==> config.mk <==
export PLATFORM = asap7
export DESIGN_NAME = rega_controller
export DESIGN_NICKNAME = d
export VERILOG_FILES = /design/src/rtl/rega_controller.sv
export SDC_FILE = /design/constraint.sdc
export NUM_CORES = 1
export LEC_CHECK = 0
export BUFFER_PORTS_ARGS = -buffer_cell BUFx3_ASAP7_75t_R
export CAP_MARGIN = 25
export CORE_ASPECT_RATIO = 1.4
export CORE_UTILIZATION = 60
export CORNER = BC
export DETAILED_ROUTE_END_ITERATION = 10
export PLACE_DENSITY = 0.81
export SYNTH_ARGS = -nofsm -noshare
export SYNTH_HDL_FRONTEND = slang
export SYNTH_SLANG_ARGS = --single-unit
export TNS_END_PERCENT = 100
==> constraint.sdc <==
# times in ps, capacitances in fF
create_clock -name clk -period 370 [get_ports clk]
set_clock_uncertainty 10 [all_clocks]
set_input_delay 18.5 -clock clk [delete_from_list [all_inputs] [get_ports clk]]
set_output_delay 18.5 -clock clk [all_outputs]
set_load 0.5 [all_outputs]
==> src/rtl/rega_controller.sv <==
// Irrigation sequencer placed in front of the BCD countdown timer.
// It latches a watering duration from the switches and loads it into the timer presets.
// While watering it gates the valve and produces the 1 Hz count tick. After each cycle it
// holds the valve off for a cooldown period. A free-running digit selector drives the
// display scan.
//
// Ports:
//   clk, reset             system clock; asynchronous active-high reset
//   start, stop, umido     watering request, abort request, soil-wet sensor (1 = wet)
//   dur_dm, dur_um         requested duration, BCD tens / units of minutes
//   timer_zero             timer reports 00:00
//   tick, load             one-cycle count pulse and preset load strobe to the timer
//   preset_us/ds/um/dm     latched BCD preset digits
//   seletor                display digit select (0..3)
//   valvula                valve drive
//   abortado               last cycle ended by stop or wet soil
//   estado                 FSM state code (IDLE=00, LOAD=01, WATER=10, COOLDOWN=11)
module rega_controller #(
  parameter int unsigned TICK_DIV   = 50000000,
  parameter int unsigned SCAN_DIV   = 50000,
  parameter int unsigned COOLDOWN_S = 10
) (
  input  logic       clk,
  input  logic       reset,
  input  logic       start,
  input  logic       stop,
  input  logic       umido,
  input  logic [3:0] dur_dm,
  input  logic [3:0] dur_um,
  input  logic       timer_zero,
  output logic       tick,
  output logic       load,
  output logic [3:0] preset_us,
  output logic [3:0] preset_ds,
  output logic [3:0] preset_um,
  output logic [3:0] preset_dm,
  output logic [1:0] seletor,
  output logic       valvula,
  output logic       abortado,
  output logic [1:0] estado
);

  localparam int unsigned PreW  = (TICK_DIV > 1) ? $clog2(TICK_DIV) : 1;
  localparam int unsigned SecW  = (COOLDOWN_S > 1) ? $clog2(COOLDOWN_S) : 1;
  localparam int unsigned ScanW = (SCAN_DIV > 1) ? $clog2(SCAN_DIV) : 1;

  localparam logic [PreW-1:0]  PreLast  = PreW'(TICK_DIV - 1);
  localparam logic [SecW-1:0]  SecLast  = SecW'(COOLDOWN_S - 1);
  localparam logic [ScanW-1:0] ScanLast = ScanW'(SCAN_DIV - 1);

  typedef enum logic [1:0] {
    StIdle     = 2'b00,
    StLoad     = 2'b01,
    StWater    = 2'b10,
    StCooldown = 2'b11
  } stateE;

  stateE            stateQ, stateD;
  logic [PreW-1:0]  preQ, preD;
  logic [SecW-1:0]  secQ, secD;
  logic [ScanW-1:0] scanQ;
  logic [1:0]       seletorQ;
  logic             tickQ, tickD;
  logic             loadQ, valvQ;
  logic             abortQ, abortD;
  logic             latchPreset;
  logic [3:0]       presetDmQ, presetUmQ, presetDsQ, presetUsQ;
  logic             startOk;
  logic             preWrap;

  assign startOk = start && !stop && !umido && (dur_dm <= 4'd9) && (dur_um <= 4'd9) &&
                   ({dur_dm, dur_um} != 8'h00);
  assign preWrap = (preQ == PreLast);

  always_comb begin
    stateD      = stateQ;
    preD        = preQ;
    secD        = secQ;
    tickD       = 1'b0;
    abortD      = abortQ;
    latchPreset = 1'b0;
    unique case (stateQ)
      StIdle: begin
        if (startOk) begin
          stateD      = StLoad;
          latchPreset = 1'b1;
          abortD      = 1'b0;
          preD        = '0;
          secD        = '0;
        end
      end
      StLoad: begin
        stateD = StWater;
        preD   = '0;
      end
      StWater: begin
        // Abort outranks normal completion; neither exit emits a tick.
        if (stop || umido) begin
          stateD = StCooldown;
          abortD = 1'b1;
          preD   = '0;
          secD   = '0;
        end else if (timer_zero) begin
          stateD = StCooldown;
          preD   = '0;
          secD   = '0;
        end else begin
          tickD = preWrap;
          preD  = preWrap ? '0 : preQ + PreW'(1);
        end
      end
      StCooldown: begin
        if (preWrap) begin
          preD = '0;
          if (secQ == SecLast) begin
            stateD = StIdle;
            secD   = '0;
          end else begin
            secD = secQ + SecW'(1);
          end
        end else begin
          preD = preQ + PreW'(1);
        end
      end
      default: stateD = StIdle;
    endcase
  end

  always_ff @(posedge clk or posedge reset) begin
    if (reset) begin
      stateQ <= StIdle;
      preQ   <= '0;
      secQ   <= '0;
      tickQ  <= 1'b0;
      loadQ  <= 1'b0;
      valvQ  <= 1'b0;
      abortQ <= 1'b0;
    end else begin
      stateQ <= stateD;
      preQ   <= preD;
      secQ   <= secD;
      tickQ  <= tickD;
      // Registered decodes of the next state, so they line up with estado.
      loadQ  <= (stateD == StLoad);
      valvQ  <= (stateD == StWater);
      abortQ <= abortD;
    end
  end

  always_ff @(posedge clk or posedge reset) begin
    if (reset) begin
      presetDmQ <= '0;
      presetUmQ <= '0;
      presetDsQ <= '0;
      presetUsQ <= '0;
    end else if (latchPreset) begin
      presetDmQ <= dur_dm;
      presetUmQ <= dur_um;
      presetDsQ <= '0;
      presetUsQ <= '0;
    end
  end

  // Display scan runs in every state and is cleared only by reset.
  always_ff @(posedge clk or posedge reset) begin
    if (reset) begin
      scanQ    <= '0;
      seletorQ <= '0;
    end else if (scanQ == ScanLast) begin
      scanQ    <= '0;
      seletorQ <= seletorQ + 2'd1;
    end else begin
      scanQ <= scanQ + ScanW'(1);
    end
  end

  assign estado    = stateQ;
  assign tick      = tickQ;
  assign load      = loadQ;
  assign valvula   = valvQ;
  assign abortado  = abortQ;
  assign seletor   = seletorQ;
  assign preset_dm = presetDmQ;
  assign preset_um = presetUmQ;
  assign preset_ds = presetDsQ;
  assign preset_us = presetUsQ;

endmodule

* Yosys cells after proc, flatten, opt, wreduce, memory -nomap -nowiden *
Cells that the tools add are included.

cells by class
  add/subtract/negate cells = 4
  $mul = 0
  divide/modulo/power cells = 0
  $lt $le $gt $ge = 2
  eq/ne operators = 12
  shifts and indexed selects = 0
  mux-type cells = 26
  bitwise operators = 0
  reduce and logical (&&, ||, !) cells = 14

operator list
  cell                                                  number
  2-to-1 mux 26 bit                                     4
  one-hot mux 26 bit (4 select lines)                   1
  adder 26 x 1 -> 26 bit (second input constant)        1
  equality test 26 bit (second input constant)          1
  2-to-1 mux 4 bit                                      5
  adder 16 x 1 -> 16 bit (second input constant)        1
  equality test 16 bit (second input constant)          1
  2-to-1 mux 16 bit                                     1
  one-hot mux 4 bit (3 select lines)                    1
  2-to-1 mux 2 bit                                      5
  <= comparator 4 bit (second input constant)           2
  one-hot mux 2 bit (4 select lines)                    1
  nonzero test 8 bit                                    1
  2-to-1 mux 1 bit                                      7
  equality test 2 bit (second input constant)           3
  inequality test 2 bit (second input constant)         3
  logical AND 1 bit                                     5
  adder 4 x 1 -> 4 bit (second input constant)          1
  equality test 2 x 1 -> 1 bit (second input constant)  2
  equality test 4 bit (second input constant)           1
  AND reduction 4 bit                                   1
  inequality test 3 bit (second input constant)         1
  AND reduction 3 bit                                   1
  nonzero test 3 bit                                    1
  other kinds (6)                                       7

storage, ports and cells
  register bits after elaboration = 62
  latch bits = 0
  bits in writable memories = 0
  ROM bits = 0
  output and inout bits = 24
  memories kept = 0

* Depth between registers and ports, before layout *
Gate-level depths: netlist of the first run.

  depth in word-level cells = 9
  mapped depth = 7
  gate-level depth less buffers = 5

* Least setup slack after synthesis of the first run *
Ideal clock, no wire load.

  kind = flip-flop to flip-flop
  start = reg scanQ[0]
  end = reg scanQ[14]
  data arrival time = 208.5 ps
  data required time = 345.3 ps
  setup slack = 136.8 ps
  stages on the path, launching flop included = 6
  buffers on the path = 0
  clock period less this slack = 233.2 ps
  cells stage by stage = DFFASRHQNx1 > OR4x2 > OR5x1 > OR4x2 > XNOR2x2 > AND2x2

between the ends
  longest elaborated chain between the ends = 2
  elaborated cells on any way between the ends = 3
  those cells by class = add/sub: 1; eq/ne: 1; mux: 1

ends and longest elaborated chain
  what                                                                   line      text
  from (decl)                                                            61        logic [ScanW-1:0] scanQ;
  from (signal assigned)                                                 173       scanQ <= scanQ + ScanW'(1);
  adder 16 x 1 -> 16 bit / equality test 16 bit (equally long branches)  173, 169
  2-to-1 mux 16 bit *                                                    169       end else if (scanQ == ScanLast) begin

Every way passes the cells marked *; elsewhere a longest branch is shown, timed or not.
A chain may end at the register's enable or synchronous reset.

* Final worst setup path of the first run *
  start = reg preQ[0]
  end = reg preQ[9]

between the ends
  longest elaborated chain between the ends = 5
  elaborated cells on any way between the ends = 6
  those cells by class = add/sub: 1; eq/ne: 1; mux: 4

ends and longest elaborated chain
  what                                                                   line          text
  from (decl)                                                            59            logic [PreW-1:0] preQ, preD;
  from (signal assigned)                                                 140           preQ <= preD;
  adder 26 x 1 -> 26 bit / equality test 26 bit (equally long branches)  109, 122, 73
  2-to-1 mux 26 bit *                                                    109, 113
  2-to-1 mux 26 bit                                                      103           end else if (timer_zero) begin
  2-to-1 mux 26 bit                                                      98            if (stop || umido) begin
  one-hot mux 26 bit (4 select lines) *                                  82            unique case (stateQ)

Marked as above.

==> results of run 1 <==
[layout make-up]
| type | instances | area, um2 | share of cell area |
|---|---|---|---|
| sequential | 62 | 23.50 | 0.4082 |
| multi-input combinational | 202 | 21.81 | 0.3788 |
| timing repair buffer | 48 | 3.922 | 0.06812 |
| tie | 70 | 3.062 | 0.05318 |
| tap | 78 | 2.274 | 0.03950 |
| inverter | 34 | 1.516 | 0.02634 |
| clock buffer | 14 | 1.487 | 0.02583 |
[cells in the final DEF (no fill, tap or decap), types with 5 or more instances in the layout]
cell                     count
AND2x2_ASAP7_75t_R           9
AND3x1_ASAP7_75t_R          16
AO21x1_ASAP7_75t_R           6
AOI21x1_ASAP7_75t_R          6
BUFx2_ASAP7_75t_R           29
BUFx3_ASAP7_75t_R           29
DFFASRHQNx1_ASAP7_75t_R     62
INVx1_ASAP7_75t_R           32
NAND2x1_ASAP7_75t_R         10
NOR2x1_ASAP7_75t_R          10
OA211x2_ASAP7_75t_R         13
OA21x2_ASAP7_75t_R          20
OAI21x1_ASAP7_75t_R         22
OR2x2_ASAP7_75t_R           12
OR3x1_ASAP7_75t_R           22
OR4x1_ASAP7_75t_R           11
OR5x1_ASAP7_75t_R            7
TIEHIx1_ASAP7_75t_R         62
TIELOx1_ASAP7_75t_R          8
XNOR2x2_ASAP7_75t_R          5
XOR2x2_ASAP7_75t_R           8
[metrics by stage]
step / utilization / instance area (um2) / cells / total power [mW] / hold slack, ps
after floorplan: - / 51.32 / 387 / 0.2340 / 18.34
after CTS: 0.7169 / 57.07 / 501 / 0.4134 / 1.188
after global routing: 0.7233 / 57.58 / 508 / 0.4275 / 0.1594
after global placement: 0.6872 / 54.70 / 475 / 0.2416 / 30.37
after detailed placement: 0.6872 / 54.70 / 475 / 0.2424 / 30.87
final: 0.7233 / 57.58 / 508 / 0.4150 / 2.259
[flip-flops by register name (all words and copies together), names as in the netlist]
register and count:
preQ 26, valvula 1, abortado 1, secQ 4, tick 1, estado 2, preset_um 4, seletor 2
load 1, preset_dm 4, scanQ 16
[per-layer routing]
metal	vias to the layer above	share of wire	global-route usage
M7	-	0	0
M6	0	0	0
M5	0	0.037	0.03575
M4	42	0.066	0.02780
M3	169	0.58	0.1954
M2	1840	0.32	0.1688
M1	1254	-	-
[kinds of logic (layout without fill, tap and decap cells)]
kind of cell	Yosys count	count (layout)	synth area share
and+or+nand+nor	112	112	0.2229
DFF	62	62	0.4861
xor gates and xnor gates	13	13	0.04312
AOI/OAI and AO/OA	77	77	0.1852
buffers and inverters	53	96	0.06092
other	2	70	0.001809
[power by group]
group	switching (mW)	total (mW)	internal, mW
clock network	0.0827	0.172	0.0898
logic	0.0308	0.0574	0.0265
registers	0.0138	0.185	0.171
total	0.127	0.415	0.288
[worst min-delay path by stage]
stage | start | end | slack (ps) | cells past startpoint
6_report | dur_um[1] | preset_um[1] | 2 | 4
5_1_grt | dur_um[1] | preset_um[1] | 0.2 | 4
4_1_cts | dur_um[2] | preset_um[2] | 1 | 4
3_5_place_dp | secQ[3] | secQ[3] | 31 | 1
3_3_place_gp | preQ[3] | preQ[3] | 30 | 1
2_1_floorplan | stop | valvula | 18 | 2
[critical path: stages (launching register included)]
cell and delay, ps:
DFFASRHQNx1_ASAP7_75t_R 54, OR4x1_ASAP7_75t_R 45, OR4x1_ASAP7_75t_R 36, AOI211x1_ASAP7_75t_R 52, XNOR2x2_ASAP7_75t_R 35, AND2x2_ASAP7_75t_R 14
==> implementation parameters, run 1 <==
Parameter                              Value

Routing
  Total iterations of the first detailed-routing run    4
  Remaining routing DRC violations    0
  Per-cell via count in the routed design    6.506
  Routed vias    about 3,300
  Mean routed wirelength per cell    1.638 um
  Wire length on M4    about 55 um
  Detailed router's first-iteration violation count    34
  Number of nets still failing antenna checks after routing    0
  Detailed-routed wire length on M3    ~480 um
  Routed M2 length    around 270 um
  Aggregate routed wire length    approximately 830 um

Clock network
  Clock tree from TritonCTS    done
  Clock-pin slew of the registers on the worst-case setup and hold paths    between 20 and 25 ps
  Number of buffers inserted during clock tree synthesis    9
  CTS Buffer Depth    2
  Clock latency reported for the late side of the worst-skew pair    about 45 ps
  Hold-fix buffers, CTS    12
  Maximum level of the CTS H-tree    3
  # clock sinks    62
  Post-CTS setup-driven buffer insertion count    0
  Clock tree root driver cell    BUFx2_ASAP7_75t_R
  Number of cells upsized or downsized after cts    0

Synthesis
  Synth Register Bits    62
  Cell variety after synth    36
  Register area share after synthesis    0.4861
  Synth Area per Inst    between 0.15 and 0.2 um2
  Commonest cells in the synthesized netlist    DFFASRHQNx1_ASAP7_75t_R, INVx1_ASAP7_75t_R, OAI21x1_ASAP7_75t_R, OR3x1_ASAP7_75t_R, OA21x2_ASAP7_75t_R
  Count leader, synth    DFFASRHQNx1_ASAP7_75t_R
  Yosys warns    1
  Flip-flop cell with the highest count after synthesis    DFFASRHQNx1_ASAP7_75t_R
  Synth top area share    0.4861
  Async S/R FF share, synth    1.000
  Mapped Cells    319
  Cell taking the most area after synthesis    DFFASRHQNx1_ASAP7_75t_R
  Largest cells by area after synthesis    DFFASRHQNx1_ASAP7_75t_R, OAI21x1_ASAP7_75t_R, OA21x2_ASAP7_75t_R
  Area of the mapped netlist    roughly 48 um2

Worst hold path
  Worst min-delay path class    in2reg

Place
  Port Buffers    29
  Place WS    114.9 ps
  Hpwl dp    588.8 um
  Placer Congestion    0.5295

Die
  Die height    approximately 13 um
  Floorplan Core Area    ~80 um2
  Site Rows    39
  Full die area    between 100 and 150 um2
  Starting density of the core    0.6073
  DIE WIDTH    roughly 9.6 um
  Top-Level Pins    38

STA
  Max Freq    between 3 and 4 GHz
  Final max-slew violation count    0
  Final setup slack of the worst path    between 100 and 150 ps
  Setup violators final    0
  Final Hold Violating Endpoints    0
  RSZ-0062 raised after global routing    no
  Final-layout setup total negative slack    0 ps
  Share of the cycle needed by the critical path after routing    0.7082
  Worst max-slew margin expressed relative to the limit    0.3631
  Least-Margin Pin Slew    between 200 and 250 ps
  Period minus WS final    approximately 260 ps

Cells and area
  Fill cell instance count of the final layout    398
  Number of antenna diodes    0
  Final net count    441
  Area added between synthesis and finish    19.09%
  Share of final-layout standard cells stronger than drive strength 1    0.3256

Setup path
  Signal arrival time at the worst endpoint    around 280 ps
  Critical path launch point type    flop
  Category of the critical setup timing path    reg2reg
  Crit end category    flop
  Critical Path End    preQ[9]
  Required arrival time at the worst endpoint    393 ps
  FF-to-FF setup slack    108 ps
  CP max FO    11
  Worst reg2reg path endpoint    preQ[9]
  Startpoint of the worst-slack reg-to-reg timing path    preQ[0]
  CP Launch Point    preQ[0]
  R2R cell count    5

Pwr
  PD cells    7209 mW/mm2
  Cell leakage power    27.84 nW
  Peak VDD IR    2.434 mV

Global route
  Global route overflow    0
  Wire length of the first global-routing pass    between 1 and 1.5 mm
  Largest net degree at the start of global routing    63
  Global-route usage over all layers    0.08784
  Number of global-route vias before repair    ~3,100

Run status
  Status    completed

Job
  Reported max-cap violation count    0
Power figures use the tool's default switching activity.
==> run 2: changes to the inputs <==
--- a/config.mk
+++ b/config.mk
@@ -8,10 +8,10 @@
 export BUFFER_PORTS_ARGS = -buffer_cell BUFx3_ASAP7_75t_R
 export CAP_MARGIN = 25
 export CORE_ASPECT_RATIO = 1.4
-export CORE_UTILIZATION = 60
+export CORE_UTILIZATION = 59
 export CORNER = BC
 export DETAILED_ROUTE_END_ITERATION = 10
-export PLACE_DENSITY = 0.81
+export PLACE_DENSITY = 0.8
 export SYNTH_ARGS = -nofsm -noshare
 export SYNTH_HDL_FRONTEND = slang
 export SYNTH_SLANG_ARGS = --single-unit
==> constraint.sdc (replaced) <==
# times in ps, capacitances in fF
create_clock -name clk -period 270 [get_ports clk]
set_clock_uncertainty 10 [all_clocks]
set_input_delay 13.5 -clock clk [delete_from_list [all_inputs] [get_ports clk]]
set_output_delay 13.5 -clock clk [all_outputs]
set_load 0.5 [all_outputs]
==> run 2 against run 1 <==
Utilization rose by 0.63 points. Via count up 2.1%. Register-to-register slack got worse by 87 ps. Hold slack improved by 5.1 ps. Global-route usage grew 0.58 points. Power up 39%. Combinational power rose by 39%. Sequential share of layout area is 0.64 points lower. Sequential power up 37%. Final area grew 1.6%. Die area is 1.4% higher. Critical path type unchanged. Highest routed layer unchanged.
==> implementation parameters, run 2 (synthesized netlist as in run 1, its figures left out) <==
Parameter                              Value

Job
  Reported max-cap violation count    0 (unchanged)

Setup path
  Crit-path most repeated cell    OR4x1_ASAP7_75t_R (unchanged)
  Cells along the critical path    OR4x1 > OR4x1 > AO211x2 > OAI21x1 > OA211x2 (was OR4x1 > OR4x1 > AOI211x1 > XNOR2x2 > AND2x2)
  Worst reg2reg path endpoint    preQ[17] (was preQ[9])
  Required arrival time at the worst endpoint    292 ps (was 393 ps)
  Critical path launch point type    flop (unchanged)
  Signal arrival time at the worst endpoint    272 ps (was 285 ps)
  CP max stage cell    DFFASRHQNx1_ASAP7_75t_R (unchanged)
  Category of the critical setup timing path    reg2reg (unchanged)
  Slowest Stage Delay on Critical Path    55 ps (was 54 ps)
  FF-to-FF setup slack    21 ps (was 108 ps)
  Crit end category    flop (unchanged)
  CP max FO    23 (was 11)
  R2R cell count    5 (unchanged)
  Startpoint of the worst-slack reg-to-reg timing path    preQ[0] (unchanged)
  CP Launch Point    preQ[0] (unchanged)

Cells and area
  Final net count    451 (was 441)
  Register containing the most flip-flops in the final layout    preQ (unchanged)
  Finished Cell Area    58.50 um2 (was 57.58 um2)
  Number of antenna diodes    0 (unchanged)
  Share of final-layout standard cells stronger than drive strength 1    0.3439 (was 0.3256)
  Leading registers by flop count    preQ x26, scanQ x16 (unchanged)
  Most used cells in the layout excluding fill and tap cells    DFFASRHQNx1_ASAP7_75t_R, TIEHIx1_ASAP7_75t_R, BUFx3_ASAP7_75t_R (was DFFASRHQNx1_ASAP7_75t_R, TIEHIx1_ASAP7_75t_R, INVx1_ASAP7_75t_R)
  Fill cell instance count of the final layout    391 (was 398)
  Number of flip-flops under the largest register name    26 (unchanged)
  Area added between synthesis and finish    20.99% (was 19.09%)

Routing
  Total iterations of the first detailed-routing run    3 (was 4)
  Detailed-routed wire length on M3    486 um (was 479 um)
  Wire length on M4    66 um (was 55 um)
  Aggregate routed wire length    859 um (was 832 um)
  Remaining routing DRC violations    0 (unchanged)
  Routed M2 length    270 um (was 266 um)
  Mean routed wirelength per cell    1.652 um (was 1.638 um)
  Per-cell via count in the routed design    6.490 (was 6.506)
  Routed vias    3,375 (was 3,305)
  Detailed router's first-iteration violation count    79 (was 34)
  Number of nets still failing antenna checks after routing    0 (unchanged)

Worst hold path
  Worst min-delay path class    in2async (was in2reg)

STA
  Worst max-slew margin expressed relative to the limit    0.3670 (was 0.3631)
  Least-Margin Pin Slew    202.6 ps (was 203.8 ps)
  RSZ-0062 raised after global routing    no (unchanged)
  Max Freq    4.008 GHz (was 3.816 GHz)
  Period minus WS final    249.5 ps (was 262.0 ps)
  Final-layout setup total negative slack    0 ps (unchanged)
  Setup violators final    0 (unchanged)
  Final Hold Violating Endpoints    0 (unchanged)
  Final max-slew violation count    0 (unchanged)
  Share of the cycle needed by the critical path after routing    0.9240 (was 0.7082)

Die
  Site Rows    39 (unchanged)
  Die height    12.71 um (was 12.62 um)
  Floorplan Core Area    80.18 um2 (was 79.61 um2)
  Starting density of the core    0.6030 (was 0.6073)
  Top-Level Pins    38 (unchanged)
  DIE WIDTH    9.650 um (was 9.586 um)
  Full die area    122.7 um2 (was 121.0 um2)

Global route
  Wire length of the first global-routing pass    1.466 mm (was 1.363 mm)
  Global-route usage over all layers    0.09366 (was 0.08784)
  Number of global-route vias before repair    3,266 (was 3,133)
  Largest net degree at the start of global routing    63 (unchanged)
  Global route overflow    0 (unchanged)

Pwr
  Peak VDD IR    2.854 mV (was 2.434 mV)
  PD cells    9895 mW/mm2 (was 7209 mW/mm2)
  Cell leakage power    28.90 nW (was 27.84 nW)
  Final Total Pwr    578.8 uW (was 415.0 uW)

Place
  Total cell area at the placement stage    55.23 um2 (was 54.70 um2)
  Port Buffers    29 (unchanged)
  Placer Congestion    0.5364 (was 0.5295)
  Hpwl dp    601.5 um (was 588.8 um)

Clock network
  # clock sinks    62 (unchanged)
  CTS Buffer Depth    2 (unchanged)
  Maximum level of the CTS H-tree    3 (unchanged)
  Clock latency reported for the late side of the worst-skew pair    46 ps (was 45 ps)
  Number of buffers inserted during clock tree synthesis    9 (unchanged)
  Post-CTS setup-driven buffer insertion count    0 (unchanged)
  Number of cells upsized or downsized after cts    0 (unchanged)
  Clock tree root driver cell    BUFx2_ASAP7_75t_R (unchanged)
  Clock-pin slew of the registers on the worst-case setup and hold paths    23 ps (was 21 ps)
  Clock tree from TritonCTS    done (unchanged)

Run status
  Status    completed (unchanged)
## run 2: worst max path at each step
stage	slack (ps)	to
after global routing	14	preQ[18]
after floorplan	37	scanQ[14]
after global placement	31	preQ[15]
after CTS	23	preQ[16]
final	21	preQ[17]
after detailed placement	27	preQ[12]
## run 2: layout make-up
class	count	area, um2	area share
Sequential cell	62	23.50	0.4018
Multi-Input combinational cell	202	21.81	0.3729
Timing Repair Buffer	58	4.739	0.08101
Tie cell	70	3.062	0.05234
Tap cell	78	2.274	0.03888
Inverter	34	1.516	0.02592
Clock buffer	14	1.443	0.02468
Clock inverter	2	0.1458	0.002493
## run 2: power breakdown
part	leakage, nW	total, mW	switching (mW)	internal [mW]
Sequential	6.46	0.253	0.0187	0.235
Combinational	21.3	0.0797	0.0422	0.0375
Clock	1.19	0.246	0.122	0.123
## run 2: metrics by stage
stage / setup slack, ps / hold WS [ps] / std cells / util
after detailed placement: 26.92 / 28.39 / 481 / 0.6889
final: 20.51 / 7.341 / 520 / 0.7296
after global placement: 31.20 / 28.16 / 481 / 0.6889
after floorplan: 36.85 / 13.34 / 387 / -
after CTS: 22.92 / 1.963 / 519 / 0.7287
after global routing: 14.12 / 5.128 / 520 / 0.7296
## run 2: per-layer routing
metal  share of wire  global-route usage  vias to the layer above
M6                 0                   0                        0
M1                 -                   -                     1276
M4             0.077             0.02957                       45
M2              0.31              0.1869                     1883
M3              0.57              0.2043                      171
M5             0.042             0.03685                        0
M7                 0                   0                        -
## run 2: repair_timing
| item | 4_1_cts | 5_1_grt |
|---|---|---|
| hold buffers | 22 | 1 |
| endpoints found under the setup margin | 0 | 0 |
| hold endpoints to repair | 12 | 4 |
## run 2: critical path, delay by kind of cell, from the launching register on
family	cells	cell delay (ps)
flip-flops	1	55
AND/OR/NAND/NOR	2	82
AO/OA/AOI/OAI	3	82
==> run 3: changes to the inputs <==
--- a/config.mk
+++ b/config.mk
@@ -7,11 +7,14 @@
 export LEC_CHECK = 0
 export BUFFER_PORTS_ARGS = -buffer_cell BUFx3_ASAP7_75t_R
 export CAP_MARGIN = 25
+export CELL_PAD_IN_SITES_DETAIL_PLACEMENT = 0
+export CELL_PAD_IN_SITES_GLOBAL_PLACEMENT = 1
 export CORE_ASPECT_RATIO = 1.4
-export CORE_UTILIZATION = 59
+export CORE_UTILIZATION = 54
 export CORNER = BC
+export CTS_BUF_LIST = BUFx4_ASAP7_75t_R BUFx8_ASAP7_75t_R
 export DETAILED_ROUTE_END_ITERATION = 10
-export PLACE_DENSITY = 0.8
+export PLACE_DENSITY = 0.88
 export SYNTH_ARGS = -nofsm -noshare
 export SYNTH_HDL_FRONTEND = slang
 export SYNTH_SLANG_ARGS = --single-unit
==> constraint.sdc (replaced) <==
# times in ps, capacitances in fF
create_clock -name clk -period 320 [get_ports clk]
set_clock_uncertainty 10 [all_clocks]
set_input_delay 16 -clock clk [delete_from_list [all_inputs] [get_ports clk]]
set_output_delay 16 -clock clk [all_outputs]
set_load 0.5 [all_outputs]
==> run 3 against run 2 <==
The flow now finishes with violations (negative hold slack). Register-to-register slack improved by 42 ps. Sequential cell count stayed put. Utilization down 7.2 points. Count of clock-buffer cells in the layout shrank 4. Worst setup slack better by 42 ps. Routed wire length is 3.4% lower. First-iteration DRC count decreased by 11%. Clock power fell by 20%. Critical path depth did not move. Non-clock buffer count decreased by 9. Final cell count fell by 0.96%. Critical path type unchanged.
==> implementation parameters, run 3 (synthesized netlist as in run 1, its figures left out) <==
Parameter                              Value

Routing
  Per-cell via count in the routed design    6.472 (was 6.490)
  Routed vias    3,333 (was 3,375)
  Aggregate routed wire length    830 um (was 859 um)
  Routed M2 length    281 um (was 270 um)
  Detailed-routed wire length on M3    459 um (was 486 um)
  Remaining routing DRC violations    0 (unchanged)
  Total iterations of the first detailed-routing run    4 (was 3)
  Detailed router's first-iteration violation count    70 (was 79)
  Mean routed wirelength per cell    1.612 um (was 1.652 um)
  Wire length on M4    48 um (was 66 um)
  Highest Signal Layer    M5 (unchanged)
  Number of nets still failing antenna checks after routing    0 (unchanged)

STA
  Final-layout setup total negative slack    0 ps (unchanged)
  Setup violators final    0 (unchanged)
  RSZ-0062 raised after global routing    no (unchanged)
  Max Freq    3.889 GHz (was 4.008 GHz)
  Period minus WS final    257.2 ps (was 249.5 ps)
  Final setup slack of the worst path    62.83 ps (was 20.51 ps)
  Final Hold Violating Endpoints    3 (was 0)
  Final max-slew violation count    0 (unchanged)
  Worst max-slew margin expressed relative to the limit    0.3455 (was 0.3670)
  Least-Margin Pin Slew    209.4 ps (was 202.6 ps)
  Share of the cycle needed by the critical path after routing    0.8036 (was 0.9240)
  Hold slack final    -3.160 ps (was 7.341 ps)

Die
  Full die area    131.9 um2 (was 122.7 um2)
  Site Rows    41 (was 39)
  Top-Level Pins    38 (unchanged)
  Floorplan Core Area    87.87 um2 (was 80.18 um2)
  DIE WIDTH    9.996 um (was 9.650 um)
  Die height    13.19 um (was 12.71 um)
  Starting density of the core    0.5502 (was 0.6030)

Place
  Hpwl dp    599.8 um (was 601.5 um)
  Placer Congestion    0.5466 (was 0.5364)
  Port Buffers    29 (unchanged)
  Total cell area at the placement stage    54.82 um2 (was 55.23 um2)
  Place WS    65.23 ps (was 26.92 ps)

Pwr
  Share of power burned in combinational logic    0.138 (about the same)
  Net switching power figure    163.6 uW (was 183.2 uW)
  Power share of the clock group    0.411 (was 0.425)
  Peak VDD IR    2.663 mV (was 2.854 mV)
  Cell leakage power    27.83 nW (was 28.90 nW)
  PD cells    8258 mW/mm2 (was 9895 mW/mm2)
  Switching part of the total power    0.3430 (was 0.3165)
  Internal portion of total power    313.3 uW (was 395.6 uW)
  Sequential share of power    0.450 (was 0.438)
  Final Total Pwr    476.9 uW (was 578.8 uW)

Run status
  Status    complete, but fails checks (was completed)
  Violated checks    negative hold slack

Setup path
  Required arrival time at the worst endpoint    343 ps (was 292 ps)
  Signal arrival time at the worst endpoint    281 ps (was 272 ps)
  Category of the critical setup timing path    reg2reg (unchanged)
  Crit end category    flop (unchanged)
  Critical path launch point type    flop (unchanged)
  CP max FO    11 (was 23)

Global route
  Global route overflow    0 (unchanged)
  Number of global-route vias before repair    3,157 (was 3,266)
  Global-route usage over all layers    0.08180 (was 0.09366)
  Largest net degree at the start of global routing    63 (unchanged)
  Wire length of the first global-routing pass    1.411 mm (was 1.466 mm)

Cells and area
  Leading registers by flop count    preQ x26, scanQ x16 (unchanged)
  Area added between synthesis and finish    19.45% (was 20.99%)
  Finished Cell Area    57.75 um2 (was 58.50 um2)
  Register containing the most flip-flops in the final layout    preQ (unchanged)
  Number of flip-flops under the largest register name    26 (unchanged)
  Share of final-layout standard cells stronger than drive strength 1    0.3303 (was 0.3439)
  Post-layout utilization of the core    0.6572 (was 0.7296)
  Most used cells in the layout excluding fill and tap cells    DFFASRHQNx1_ASAP7_75t_R, TIEHIx1_ASAP7_75t_R, INVx1_ASAP7_75t_R (was DFFASRHQNx1_ASAP7_75t_R, TIEHIx1_ASAP7_75t_R, BUFx3_ASAP7_75t_R)
  Number of antenna diodes    0 (unchanged)
  Final net count    442 (was 451)

Clock network
  # clock sinks    62 (unchanged)
  Clock latency reported for the late side of the worst-skew pair    47 ps (was 46 ps)
  Clock-pin slew of the registers on the worst-case setup and hold paths    16 ps (was 23 ps)
  Maximum level of the CTS H-tree    3 (unchanged)
  Number of buffers inserted during clock tree synthesis    9 (unchanged)
  Clock tree root driver cell    BUFx4_ASAP7_75t_R (was BUFx2_ASAP7_75t_R)
  CTS Buffer Depth    2 (unchanged)
  Clock tree from TritonCTS    done (unchanged)
  Post-CTS setup-driven buffer insertion count    0 (unchanged)

Job
  Reported max-cap violation count    0 (unchanged)

Worst hold path
  Worst min-delay path class    in2async (unchanged)
[run 3: cell types whose count changed in the layout (fill, tap and decap cells not counted)]
cell and change:
BUFx12_ASAP7_75t_R -2, BUFx2_ASAP7_75t_R -14, BUFx3_ASAP7_75t_R -6, BUFx4_ASAP7_75t_R +10, BUFx8_ASAP7_75t_R -1, INVx2_ASAP7_75t_R +2, INVx3_ASAP7_75t_R -1, INVx4_ASAP7_75t_R +3
[run 3: power by group through the flow]
stage	combinational [mW]	clock, mW	sequential, mW
2_1_floorplan	0.0531	0	0.217
3_3_place_gp	0.0598	0	0.219
3_5_place_dp	0.0610	0	0.219
4_1_cts	0.0653	0.199	0.214
5_1_grt	0.0696	0.209	0.215
6_report	0.0660	0.196	0.215
[run 3: critical path, cell delays in order, from the launching register on]
cell and delay (ps):
DFFASRHQNx1_ASAP7_75t_R 53, OR4x1_ASAP7_75t_R 45, OR4x1_ASAP7_75t_R 36, AOI211x1_ASAP7_75t_R 50, XNOR2x2_ASAP7_75t_R 34, AND2x2_ASAP7_75t_R 14
[run 3: final cells by class]
type / instances / area [um2]
tie cells: 70 / 3.062
flip-flops and latches: 62 / 23.50
inverters: 34 / 1.516
fillers: 508 / 30.12
repair buffers: 49 / 3.995
clock inverters: 6 / 0.4520
well taps: 82 / 2.391
multi-input cells: 202 / 21.81
clock buffers: 10 / 1.021
[run 3: per-layer routing]
| layer | GRT usage | up-vias |
|---|---|---|
| M2 | 0.1647 | 1868 |
| M1 | - | 1258 |
| M4 | 0.02333 | 50 |
| M3 | 0.1767 | 157 |
| M5 | 0.03367 | 0 |
| M7 | 0 | - |
| M6 | 0 | 0 |
[run 3: metrics by stage]
stage | hold slack, ps | std cells
2_1_floorplan | 15.84 | 387
3_3_place_gp | 29.99 | 479
3_5_place_dp | 29.54 | 479
4_1_cts | 0.03082 | 513
5_1_grt | 1.060 | 515
6_report | -3.160 | 515
[run 3: path summary, 6_finish.rpt]
path / slack, ps / startpoint / cells past startpoint / endpoint
worst max-delay path: 63 / preQ[0] / 5 / preQ[9]
worst min-delay path: -3 / reset / 2 / seletor[1]
worst max register to register: 63 / preQ[0] / 5 / preQ[9]
worst min register to register: 31 / preQ[3] / 1 / preQ[3]
max in group asynchronous: 256 / reset / 2 / abortado
min in group clk: 3 / stop / 4 / abortado
[run 3: timing repair]
action / CTS / global route
resized for setup: 0 / 0
endpoints found under the hold margin: 10 / 2
hold buffers: 18 / 2
